## src/rtl/pwm_fade_ctrl.sv

```systemverilog
// rtl/pwm_fade_ctrl.sv - light-level to PWM stage with per-period duty fading (PWM_FADE_EN selects stepped fade, else single jump)
module pwm_fade_ctrl #(
  parameter int unsigned STEP = 16
) (
  input  logic       i_clk,
  input  logic       i_reset,
  input  logic       i_tick,
  input  logic [2:0] i_level,
  output logic       o_pwm,
  output logic [9:0] o_duty,
  output logic       o_busy
);

  typedef enum logic [1:0] {
    ST_IDLE = 2'd0,
    ST_UP   = 2'd1,
    ST_DOWN = 2'd2
  } state_t;

`ifdef PWM_FADE_EN
  localparam logic [10:0] STEP_AMT = 11'(STEP);
`else
  // A step no smaller than the full duty range lets one boundary reach any target.
  localparam logic [10:0] STEP_AMT = 11'(STEP) | 11'd1023;
`endif

  logic [9:0]  cnt_q, cnt_d;
  logic [9:0]  duty_q, duty_d;
  logic [9:0]  target_q, target_d;
  logic        pwm_q, pwm_d;
  state_t      state_q, state_d;
  logic        boundary;
  logic [10:0] sum;
  logic [10:0] diff;

  // Map the light state onto its duty target; out-of-range states mean off.
  always_comb begin
    target_d = 10'd0;
    case (i_level)
      3'd1:    target_d = 10'd256;
      3'd2:    target_d = 10'd512;
      3'd3:    target_d = 10'd768;
      3'd4:    target_d = 10'd1023;
      default: target_d = 10'd0;
    endcase
  end

  // Free-running period counter; the last tick of a period is the only place duty may move.
  always_comb begin
    cnt_d    = cnt_q;
    boundary = i_tick && (cnt_q == 10'd1023);
    if (i_tick) begin
      cnt_d = cnt_q + 10'd1;
    end
  end

  // Fade direction follows the live duty/target comparison every cycle.
  always_comb begin
    state_d = ST_IDLE;
    if (duty_q < target_q) begin
      state_d = ST_UP;
    end else if (duty_q > target_q) begin
      state_d = ST_DOWN;
    end
  end

  // Step duty toward target at a boundary, clamping so it never overshoots.
  always_comb begin
    duty_d = duty_q;
    sum    = {1'b0, duty_q} + STEP_AMT;
    diff   = {1'b0, duty_q} - STEP_AMT;
    if (boundary) begin
      case (state_d)
        ST_UP:   duty_d = (sum >= {1'b0, target_q}) ? target_q : sum[9:0];
        ST_DOWN: duty_d = (diff[10] || (diff <= {1'b0, target_q})) ? target_q : diff[9:0];
        default: duty_d = duty_q;
      endcase
    end
  end

  // Full-scale duty must stay high across the counter wrap.
  always_comb begin
    pwm_d = (cnt_q < duty_q) || (duty_q == 10'd1023);
  end

  // State registers; reset forces the lamp off immediately.
  always_ff @(posedge i_clk) begin
    if (i_reset) begin
      cnt_q    <= 10'd0;
      duty_q   <= 10'd0;
      target_q <= 10'd0;
      pwm_q    <= 1'b0;
      state_q  <= ST_IDLE;
    end else begin
      cnt_q    <= cnt_d;
      duty_q   <= duty_d;
      target_q <= target_d;
      pwm_q    <= pwm_d;
      state_q  <= state_d;
    end
  end

  assign o_pwm  = pwm_q;
  assign o_duty = duty_q;
  assign o_busy = (state_q != ST_IDLE);

endmodule

```

## config.mk

```make
export PLATFORM = ihp-sg13g2
export DESIGN_NAME = pwm_fade_ctrl
export DESIGN_NICKNAME = d
export VERILOG_FILES = /design/src/rtl/pwm_fade_ctrl.sv
export SDC_FILE = /design/constraint.sdc
export NUM_CORES = 1
export LEC_CHECK = 0
export BUFFER_PORTS_ARGS = -buffer_cell sg13g2_buf_2
export CAP_MARGIN = 20
export CORE_AREA = 20 20 83 86
export CTS_CLUSTER_SIZE = 5
export DETAILED_ROUTE_END_ITERATION = 7
export DIE_AREA = 0 0 103 106
export PLACE_DENSITY = 0.73
export SYNTH_ARGS = -nofsm -noshare
export SYNTH_HDL_FRONTEND = slang
export SYNTH_SLANG_ARGS = --single-unit
```

## constraint.sdc

```tcl
create_clock -name i_clk -period 3.3 [get_ports i_clk]
set_clock_uncertainty 0.05 [all_clocks]
set_input_delay 0.66 -clock i_clk [delete_from_list [all_inputs] [get_ports i_clk]]
set_output_delay 0.66 -clock i_clk [all_outputs]
set_load 0.1 [all_outputs]
```

==> impl_metrics.env, run 1 <==
export IMPL_place_congestion=0.5092
export IMPL_yosys_area_share_simple_pct=24.87
export IMPL_initial_utilization_pct=47.36
export IMPL_rr_startpoint="cnt_q[0]$_SDFFE_PP0P_"
export IMPL_rsz0062_at_grt="no"
export IMPL_postRouteAntennaNets=0
export IMPL_yosysTopAreaCell="dfrbpq_1"
export IMPL_worstPathArrival_ps=1580
export IMPL_worstSetupEndpointType="flip-flop"
export IMPL_io_pin_count=18
export IMPL_areaGrowthSynthToFinish_pct=15.43
export IMPL_crit_start="i_tick"
export IMPL_cts_hold_buf=0
export IMPL_insertion_delay_ps=190
export IMPL_clock_sinks=19
export IMPL_worstHoldPathType="flip-flop to flip-flop"
export IMPL_fp_dieW_um=103
export IMPL_power_density_mw_per_mm2=204.0
export IMPL_cts_setup_buffers=0
export IMPL_grt_usage_pct=3.795
export IMPL_grt_first_pass_wirelength_um=4348
export IMPL_clk_path_buf_depth=2
export IMPL_min_from="cnt_q[2]$_SDFFE_PP0P_"
export IMPL_synth_seq_cells=19
export IMPL_detailed_place_hpwl_um=2081
export IMPL_cts_buffers=5
export IMPL_die_h_um=106
export IMPL_synth_cells=105
export IMPL_synth_compound_area_share_pct=3.957
export IMPL_ir_drop_mv=0.9613
export IMPL_max_freq_ghz=0.6421
export IMPL_tns_ps=0
export IMPL_hold_viol=0
export IMPL_synth_cell_types=24
export IMPL_cp_max_fo=7
export IMPL_setup_viol=0
export IMPL_cts_tree="done"
export IMPL_p_leak_uw=0.1123
export IMPL_drc=0
export IMPL_port_buffers=17
export IMPL_synth_comb_area_leader="simple AND/OR/NAND/NOR gates"
export IMPL_layout_drive_gt1_share_pct=16.43
export IMPL_maxCapViolations=0
export IMPL_netlist_top_cells_area="dfrbpq_1, xor2_1, nor2_1"
export IMPL_synth_top_area_share_pct=52.08
export IMPL_setup_ws_ps=1743
export IMPL_outcome="finished, final reports clean"
export IMPL_vias_per_cell=5.207
export IMPL_cts_root_buffer_cell="buf_2"
export IMPL_required_ps=3320
export IMPL_relSlewSlack_pct=88.79
export IMPL_dpl_worst_slack_ps=1549
export IMPL_grt_max_degree=9
export IMPL_fin_nets=147
export IMPL_grt_overflow=0
export IMPL_grt_pass1_vias=723
export IMPL_drt_total_wl_um=2626
export IMPL_seq_area_frac_synth_pct=52.08
export IMPL_drv_fanout=0
export IMPL_die_area_mm2=0.01092
export IMPL_n_antenna_cell=0
export IMPL_clk_pin_slew_worst_paths_ps=50
export IMPL_fillers=218
export IMPL_placementRows=16
export IMPL_postCtsResizedCells=0
export IMPL_synth_xor_area_share_pct=9.746
export IMPL_synthesis_area_mm2=0.001787
export IMPL_final_max_slew_violation_count=0
export IMPL_finalCritPeriodShare_pct=47.20
export IMPL_ctsHtreeMaxLevel=2
export IMPL_core_mm2=0.003774
export IMPL_postSynthAreaPerCell_um2=17.02
export IMPL_initialDrtViolationCount=50
export IMPL_taps=0
export IMPL_synthMuxAreaShare_pct=3.046
export IMPL_via_count=729
export IMPL_cp_start_kind="primary input"
export IMPL_antenna_found_initial=0
export IMPL_yosys_warnings=1
export IMPL_tightest_slew_ps=281.1
export IMPL_crit_type="primary input to flip-flop"
export IMPL_wl_per_cell_um=18.76
export IMPL_firstDrtPassIters=4
export IMPL_period_minus_slack_ps=1557
[kinds of logic after synthesis]
logic type             after synthesis
AO/OA/AOI/OAI                        7
buffers and inverters               13
other                                1
AND/OR/NAND/NOR                     50
XOR/XNOR                            12
multiplexers                         3
flip-flops                          19
[synth_stat cells (all sizes together)]
cell	number
a21oi	3
a221oi	1
a22oi	1
and2	2
and4	2
buf	10
dfrbpq	19
inv	3
mux2	3
nand2	3
nand2b	5
nand3	5
nand4	3
nor2	16
nor2b	9
nor3	3
nor4	1
o21ai	2
or2	1
tiehi	1
xnor2	3
xor2	9
[critical path, stage by stage]
cell	delay [ps]
buf_2	70
and4_1	250
nand4_1	210
nor3_2	190
mux2_1	200
[worst paths after layout]
| path | end | slack (ps) | cells past startpoint |
|---|---|---|---|
| worst min register to register | cnt_q[2]$_SDFFE_PP0P_ | 300 | 2 |
| worst max-delay path | o_duty[7]$_SDFFE_PP0P_ | 1740 | 5 |
| worst min-delay path | cnt_q[2]$_SDFFE_PP0P_ | 300 | 2 |
| worst max register to register | o_duty[7]$_SDFFE_PP0P_ | 2040 | 4 |
[registers in the layout (all words and copies together), names as in the netlist]
| name | count |
|---|---|
| cnt_q | 10 |
| o_duty | 3 |
| o_pwm | 1 |
| state_q | 2 |
| target_q | 3 |
[metal layers]
metal   wire length, µm  GRT usage [%]
Metal5                0              0
Metal4              108              0
Metal3             1105          5.530
Metal2             1412          10.39
[per-stage QoR]
stage | total power, µW | hold slack, ps | std cells | utilization (%) | cell area (µm²)
5_1_grt | 435.5 | 329.2 | 140 | 54.66 | 2063
3_5_place_dp | 347.1 | 288.6 | 134 | 53.32 | 2012
6_report | 420.8 | 300.8 | 140 | 54.66 | 2063
2_1_floorplan | 340.4 | 258.0 | 123 | - | 1918
3_3_place_gp | 346.5 | 277.3 | 134 | 53.32 | 2012
4_1_cts | 424.5 | 308.4 | 140 | 54.66 | 2063
[layout make-up]
class | instances | area (µm²) | share of cell area, %
Clock inverter | 1 | 5.443 | 0.2639
Tie cell | 19 | 137.9 | 6.684
Inverter | 3 | 16.33 | 0.7916
Timing Repair Buffer | 21 | 183.3 | 8.883
Sequential cell | 19 | 930.8 | 45.12
Clock buffer | 5 | 45.36 | 2.199
Multi-Input combinational cell | 72 | 743.9 | 36.06
[where the power goes]
| part | switching (µW) | internal (µW) | total (µW) |
|---|---|---|---|
| clock | 47.6 | 31.0 | 78.7 |
| sequential | 2.76 | 316 | 319 |
| combinational | 14.5 | 8.35 | 22.9 |
| total | 64.9 | 356 | 421 |
[layout by cell type, fill, tap and decap left out]
| cell type | Yosys | final |
|---|---|---|
| nor3_1 | 2 | 2 |
| o21ai_1 | 2 | 2 |
| xnor2_1 | 3 | 3 |
| nand2_1 | 3 | 3 |
| and2_1 | 2 | 2 |
| and4_1 | 2 | 2 |
| a21oi_1 | 3 | 3 |
| nand4_1 | 3 | 3 |
| nand3_1 | 5 | 5 |
| or2_1 | 1 | 1 |
| nand2b_1 | 5 | 5 |
| tiehi | 1 | 19 |
| dfrbpq_1 | 19 | 19 |
| buf_2 | 0 | 22 |
| nor3_2 | 1 | 1 |
| a22oi_1 | 1 | 1 |
| nor4_1 | 1 | 1 |
| inv_1 | 3 | 4 |
| buf_1 | 9 | 4 |
| xor2_1 | 9 | 9 |
| nor2b_1 | 9 | 9 |
| a221oi_1 | 1 | 1 |
| mux2_1 | 3 | 3 |
| nor2_1 | 16 | 16 |
No activity file was read; power rests on OpenSTA's default activity.
==> run 2: changes to the inputs <==
Settings changed: ABC_AREA set to 1, PLACE_DENSITY 0.73 to 0.74.
Clock period 3.3 ns to 1.35 ns, I/O delays scaled along.
==> impl_metrics.env, run 2 <==
export IMPL_n_antenna_cell=0
export IMPL_firstDrtPassIters=4
export IMPL_insertion_delay_ps=190
export IMPL_die_h_um=106
export IMPL_fin_nets=163
export IMPL_relSlewSlack_pct=91.21
export IMPL_worstSetupEndpointType="output port"
export IMPL_cts_buffers=5
export IMPL_p_leak_uw=0.1146
export IMPL_ir_drop_mv=3.460
export IMPL_antenna_found_initial=0
export IMPL_cp_start_kind="flip-flop"
export IMPL_max_freq_ghz=0.8731
export IMPL_dpl_worst_slack_ps=148.5
export IMPL_seq_area_um2=930.8
export IMPL_port_buffers=17
export IMPL_crit_type="flip-flop to output port"
export IMPL_final_common_cell="buf_2"
export IMPL_top_layer="Metal4"
export IMPL_die_area_mm2=0.01092
export IMPL_synthesis_area_mm2=0.001747
export IMPL_initialDrtViolationCount=48
export IMPL_cts_root_buffer_cell="buf_2"
export IMPL_period_minus_slack_ps=1145
export IMPL_grt_first_pass_wirelength_um=4780
export IMPL_synthTopCellsByCount="dfrbpq_1, inv_1, nand2_1, nor2_1, nor3_1"
export IMPL_grt_max_degree=9
export IMPL_outcome="finished, final reports clean"
export IMPL_grt_pass1_vias=818
export IMPL_initial_utilization_pct=46.30
export IMPL_wl_metal3_um=1208
export IMPL_postRouteAntennaNets=0
export IMPL_taps=0
export IMPL_yosysTopAreaCell="dfrbpq_1"
export IMPL_place_congestion=0.5087
export IMPL_synth_cell_types=23
export IMPL_netlist_top_cells_area="dfrbpq_1, nand2_1, inv_1"
export IMPL_maxCapViolations=0
export IMPL_finalCritPeriodShare_pct=84.84
export IMPL_cp_max_fo=8
export IMPL_synth_seq_cells=19
export IMPL_vias_per_cell=5.256
export IMPL_wl_metal2_um=1612
export IMPL_largest_reg_flops=10
export IMPL_drt_total_wl_um=2902
export IMPL_fillers=215
export IMPL_postSynthAreaPerCell_um2=14.68
export IMPL_required_ps=1030
export IMPL_setup_ws_ps=204.7
export IMPL_layout_drive_gt1_share_pct=18.59
export IMPL_via_count=820
export IMPL_fp_dieW_um=103
export IMPL_mostFrequentLayoutCells="buf_2, inv_1, dfrbpq_1, tiehi, nand2_1"
export IMPL_grt_usage_pct=3.998
export IMPL_worstPathArrival_ps=830
export IMPL_tns_ps=0
export IMPL_largest_register="cnt_q"
export IMPL_synth_cells=119
export IMPL_worst_r2r_setup_slack_ps=250
export IMPL_clk_path_buf_depth=2
export IMPL_drv_fanout=0
export IMPL_wl_metal4_um=81
export IMPL_drc=0
export IMPL_rsz0062_at_grt="no"
export IMPL_seq_area_frac_synth_pct=53.28
export IMPL_ctsHtreeMaxLevel=2
export IMPL_cts_tree="done"
export IMPL_io_pin_count=18
export IMPL_areaGrowthSynthToFinish_pct=17.55
export IMPL_placementRows=16
export IMPL_worstHoldPathType="primary input to flip-flop"
export IMPL_core_mm2=0.003774
export IMPL_synth_ff_type="dfrbpq_1"
export IMPL_detailed_place_hpwl_um=2311
export IMPL_cts_hold_buf=0
export IMPL_clk_pin_slew_worst_paths_ps=50
export IMPL_synth_top_area_share_pct=53.28
export IMPL_yosys_warnings=1
export IMPL_cts_setup_buffers=0
export IMPL_clock_sinks=19
export IMPL_setup_viol=0
export IMPL_hold_viol=0
export IMPL_multi_input_area_um2=645.9
export IMPL_tightest_slew_ps=220.4
export IMPL_postCtsResizedCells=0
export IMPL_final_max_slew_violation_count=0
export IMPL_power_density_mw_per_mm2=497.6
export IMPL_wl_per_cell_um=18.60
export IMPL_synth_most_common_cell="dfrbpq_1"
export IMPL_grt_overflow=0
run 2: cell types whose count changed in the layout (fill, tap and decap cells not counted), moves of 5 or more:
cell / previous run / this run
nor3_1: 2 / 10
nor2b_1: 9 / 2
inv_1: 4 / 19
a21oi_1: 3 / 9
xor2_1: 9 / 1
nor2_1: 16 / 11
nand2_1: 3 / 16
run 2: metrics by stage:
stage          power (µW)  utilization, %  cells  cell area, µm²  hold WS (ps)
3_3_place_gp        838.0           53.08    150            2003         229.0
6_report             1022           54.42    156            2054         193.8
4_1_cts              1027           54.42    156            2054         184.7
5_1_grt              1054           54.42    156            2054         169.4
2_1_floorplan       824.3               -    137            1878         214.6
3_5_place_dp        839.3           53.08    150            2003         236.7
run 2: cells by family after synthesis:
kind of cell           count (synthesis)  share of synthesized area (%)
XOR/XNOR                               1                         0.8308
buffers and inverters                 27                          9.347
AND/OR/NAND/NOR                       55                          27.11
other                                  1                         0.4154
AO/OA/AOI/OAI                         16                          9.026
flip-flops                            19                          53.28
run 2: final timing paths:
kind,start,to,depth (start not counted)
setup / recovery,o_duty[7]$_SDFFE_PP0P_,o_duty[0],2
hold / removal,i_reset,o_pwm$_SDFF_PP0_,2
setup reg to reg,cnt_q[0]$_SDFFE_PP0P_,o_duty[9]$_SDFFE_PP0P_,7
hold reg to reg,cnt_q[3]$_SDFFE_PP0P_,cnt_q[3]$_SDFFE_PP0P_,2
run 2: cell type report:
class                      instances  share of cell area [%]
sequential                        19                   45.32
multi-input combinational         72                   31.45
timing repair buffer              21                   8.922
tie                               19                   6.714
inverter                          19                   5.124
clock buffer                       5                   2.208
clock inverter                     1                  0.2650
run 2: power breakdown:
part	total (µW)	internal [µW]	switching, µW
combinational	52.8	14.7	38.1
clock	193	75.8	117
sequential	776	771	4.68
total	1020	862	160
run 2: critical path, cell delays in order, from the launching register on:
cell and delay [ps]:
dfrbpq_1 230, buf_1 160, buf_2 250
run 2: layer usage:
layer | global-route usage, % | up-vias
Metal3 | 5.530 | 14
Metal2 | 11.36 | 362
Metal4 | 0 | 0
Metal1 | - | 444
Metal5 | 0 | -
==> run 3: changes to the inputs <==
Settings changed: PLACE_DENSITY 0.74 to 0.71.
Clock period 1.35 ns to 1.2 ns, I/O delays scaled along.
==> impl_metrics.env, run 3 (synthesized netlist as in run 2, its figures left out) <==
export IMPL_cts_hold_buf=0
export IMPL_postRouteAntennaNets=0
export IMPL_drc=0
export IMPL_cts_buffers=5
export IMPL_switching_power_uw=192.5
export IMPL_worstPathArrival_ps=790
export IMPL_vias_per_cell=5.250
export IMPL_die_h_um=106
export IMPL_required_ps=910
export IMPL_whs_ps=161.9
export IMPL_grt_pass1_vias=813
export IMPL_cts_tree="done"
export IMPL_largest_reg_flops=10
export IMPL_clk_pin_slew_worst_paths_ps=60
export IMPL_cp_max_fo=8
export IMPL_relSlewSlack_pct=91.29
export IMPL_ir_drop_mv=4.899
export IMPL_cp_start_kind="flip-flop"
export IMPL_taps=0
export IMPL_drv_fanout=0
export IMPL_mostFrequentLayoutCells="buf_2, inv_1, tiehi, nand2_1, dfrbpq_1"
export IMPL_clk_path_buf_depth=2
export IMPL_drt_total_wl_um=3003
export IMPL_period_minus_slack_ps=1083
export IMPL_grt_overflow=0
export IMPL_placementRows=16
export IMPL_crit_end="o_duty[1]"
export IMPL_io_pin_count=18
export IMPL_wl_metal2_um=1622
export IMPL_initialDrtViolationCount=74
export IMPL_cts_root_buffer_cell="buf_2"
export IMPL_grt_usage_pct=4.287
export IMPL_place_area_mm2=0.002023
export IMPL_ctsHtreeMaxLevel=2
export IMPL_finalCritPeriodShare_pct=90.23
export IMPL_port_buffers=17
export IMPL_layout_drive_gt1_share_pct=20.00
export IMPL_place_congestion=0.5188
export IMPL_wl_per_cell_um=18.77
export IMPL_fin_nets=165
export IMPL_p_sw_share_pct=16.32
export IMPL_intPower_uw=987.2
export IMPL_crit_start="o_duty[7]$_SDFFE_PP0P_"
export IMPL_wl_metal4_um=119
export IMPL_firstDrtPassIters=4
export IMPL_n_antenna_cell=0
export IMPL_core_mm2=0.003774
export IMPL_final_common_cell="buf_2"
export IMPL_r2r_end="o_duty[9]$_SDFFE_PP0P_"
export IMPL_postCtsResizedCells=0
export IMPL_clkPwrFrac_pct=21.1
export IMPL_wl_metal3_um=1261
export IMPL_clock_sinks=19
export IMPL_worst_r2r_setup_slack_ps=140
export IMPL_reg2reg_depth=6
export IMPL_design_area_mm2=0.002088
export IMPL_largest_register="cnt_q"
export IMPL_detailed_place_hpwl_um=2344
export IMPL_grt_first_pass_wirelength_um=4975
export IMPL_insertion_delay_ps=190
export IMPL_crit_type="flip-flop to output port"
export IMPL_cts_setup_buffers=0
export IMPL_total_power_uw=1180
export IMPL_tns_ps=0
export IMPL_seq_power_share_pct=73.9
export IMPL_power_density_mw_per_mm2=565.0
export IMPL_max_freq_ghz=0.9236
export IMPL_antenna_found_initial=0
export IMPL_final_max_slew_violation_count=0
export IMPL_p_leak_uw=0.1098
export IMPL_worstHoldPathType="primary input to flip-flop"
export IMPL_rr_startpoint="o_duty[8]$_SDFFE_PP0P_"
export IMPL_areaGrowthSynthToFinish_pct=19.52
export IMPL_combPwrFrac_pct=5.1
export IMPL_via_count=840
export IMPL_rsz0062_at_grt="no"
export IMPL_fp_dieW_um=103
export IMPL_grt_max_degree=9
export IMPL_maxCapViolations=0
export IMPL_worstSetupEndpointType="output port"
export IMPL_tightest_slew_ps=218.4
export IMPL_die_area_mm2=0.01092
export IMPL_fillers=230
export IMPL_setup_viol=0
export IMPL_outcome="finished, final reports clean"
export IMPL_initial_utilization_pct=46.30
export IMPL_hold_viol=0
[run 3: critical path, stage by stage, from the launching register on]
cell,delay [ps]
dfrbpq_2,220
buf_1,140
buf_2,250
[run 3: metal layers]
layer | share of wire, % | GRT usage, % | up-vias
Metal5 | 0 | 0 | -
Metal2 | 54 | 12.32 | 360
Metal4 | 4.0 | 0 | 0
Metal1 | - | - | 454
Metal3 | 42 | 5.826 | 26
[run 3: worst min path at each step]
stage	depth (start not counted)	end	slack, ps	startpoint
5_1_grt	2	o_pwm$_SDFF_PP0_	150	i_reset
6_report	2	o_pwm$_SDFF_PP0_	160	i_reset
2_1_floorplan	2	cnt_q[3]$_SDFFE_PP0P_	210	cnt_q[3]$_SDFFE_PP0P_
3_5_place_dp	2	cnt_q[3]$_SDFFE_PP0P_	230	cnt_q[3]$_SDFFE_PP0P_
4_1_cts	2	o_pwm$_SDFF_PP0_	160	i_reset
3_3_place_gp	2	cnt_q[3]$_SDFFE_PP0P_	230	cnt_q[3]$_SDFFE_PP0P_
[run 3: final cells by class]
type | count | area (µm²) | area share, %
sequential | 19 | 936.2 | 44.83
multi-input combinational | 72 | 645.9 | 30.93
timing repair buffer | 23 | 197.8 | 9.470
tie | 19 | 137.9 | 6.603
inverter | 19 | 105.2 | 5.039
clock buffer | 7 | 59.88 | 2.867
clock inverter | 1 | 5.443 | 0.2606
[run 3: metrics by stage]
step / util, % / setup WS (ps) / std cells
global placement: 53.61 / 115.8 / 152
finish: 55.34 / 117.3 / 160
CTS: 55.34 / 99.53 / 160
global route: 55.34 / 8.623 / 160
floorplan: - / 112.0 / 137
detailed placement: 53.61 / 81.96 / 152
[run 3: power groups by stage]
| stage | sequential [µW] | combinational, µW | clock, µW |
|---|---|---|---|
| detailed placement | 888 | 58.6 | 0 |
| finish | 872 | 59.6 | 248 |
| floorplan | 886 | 42.0 | 0 |
| global route | 870 | 67.0 | 282 |
| CTS | 871 | 59.0 | 258 |
| global placement | 887 | 56.5 | 0 |
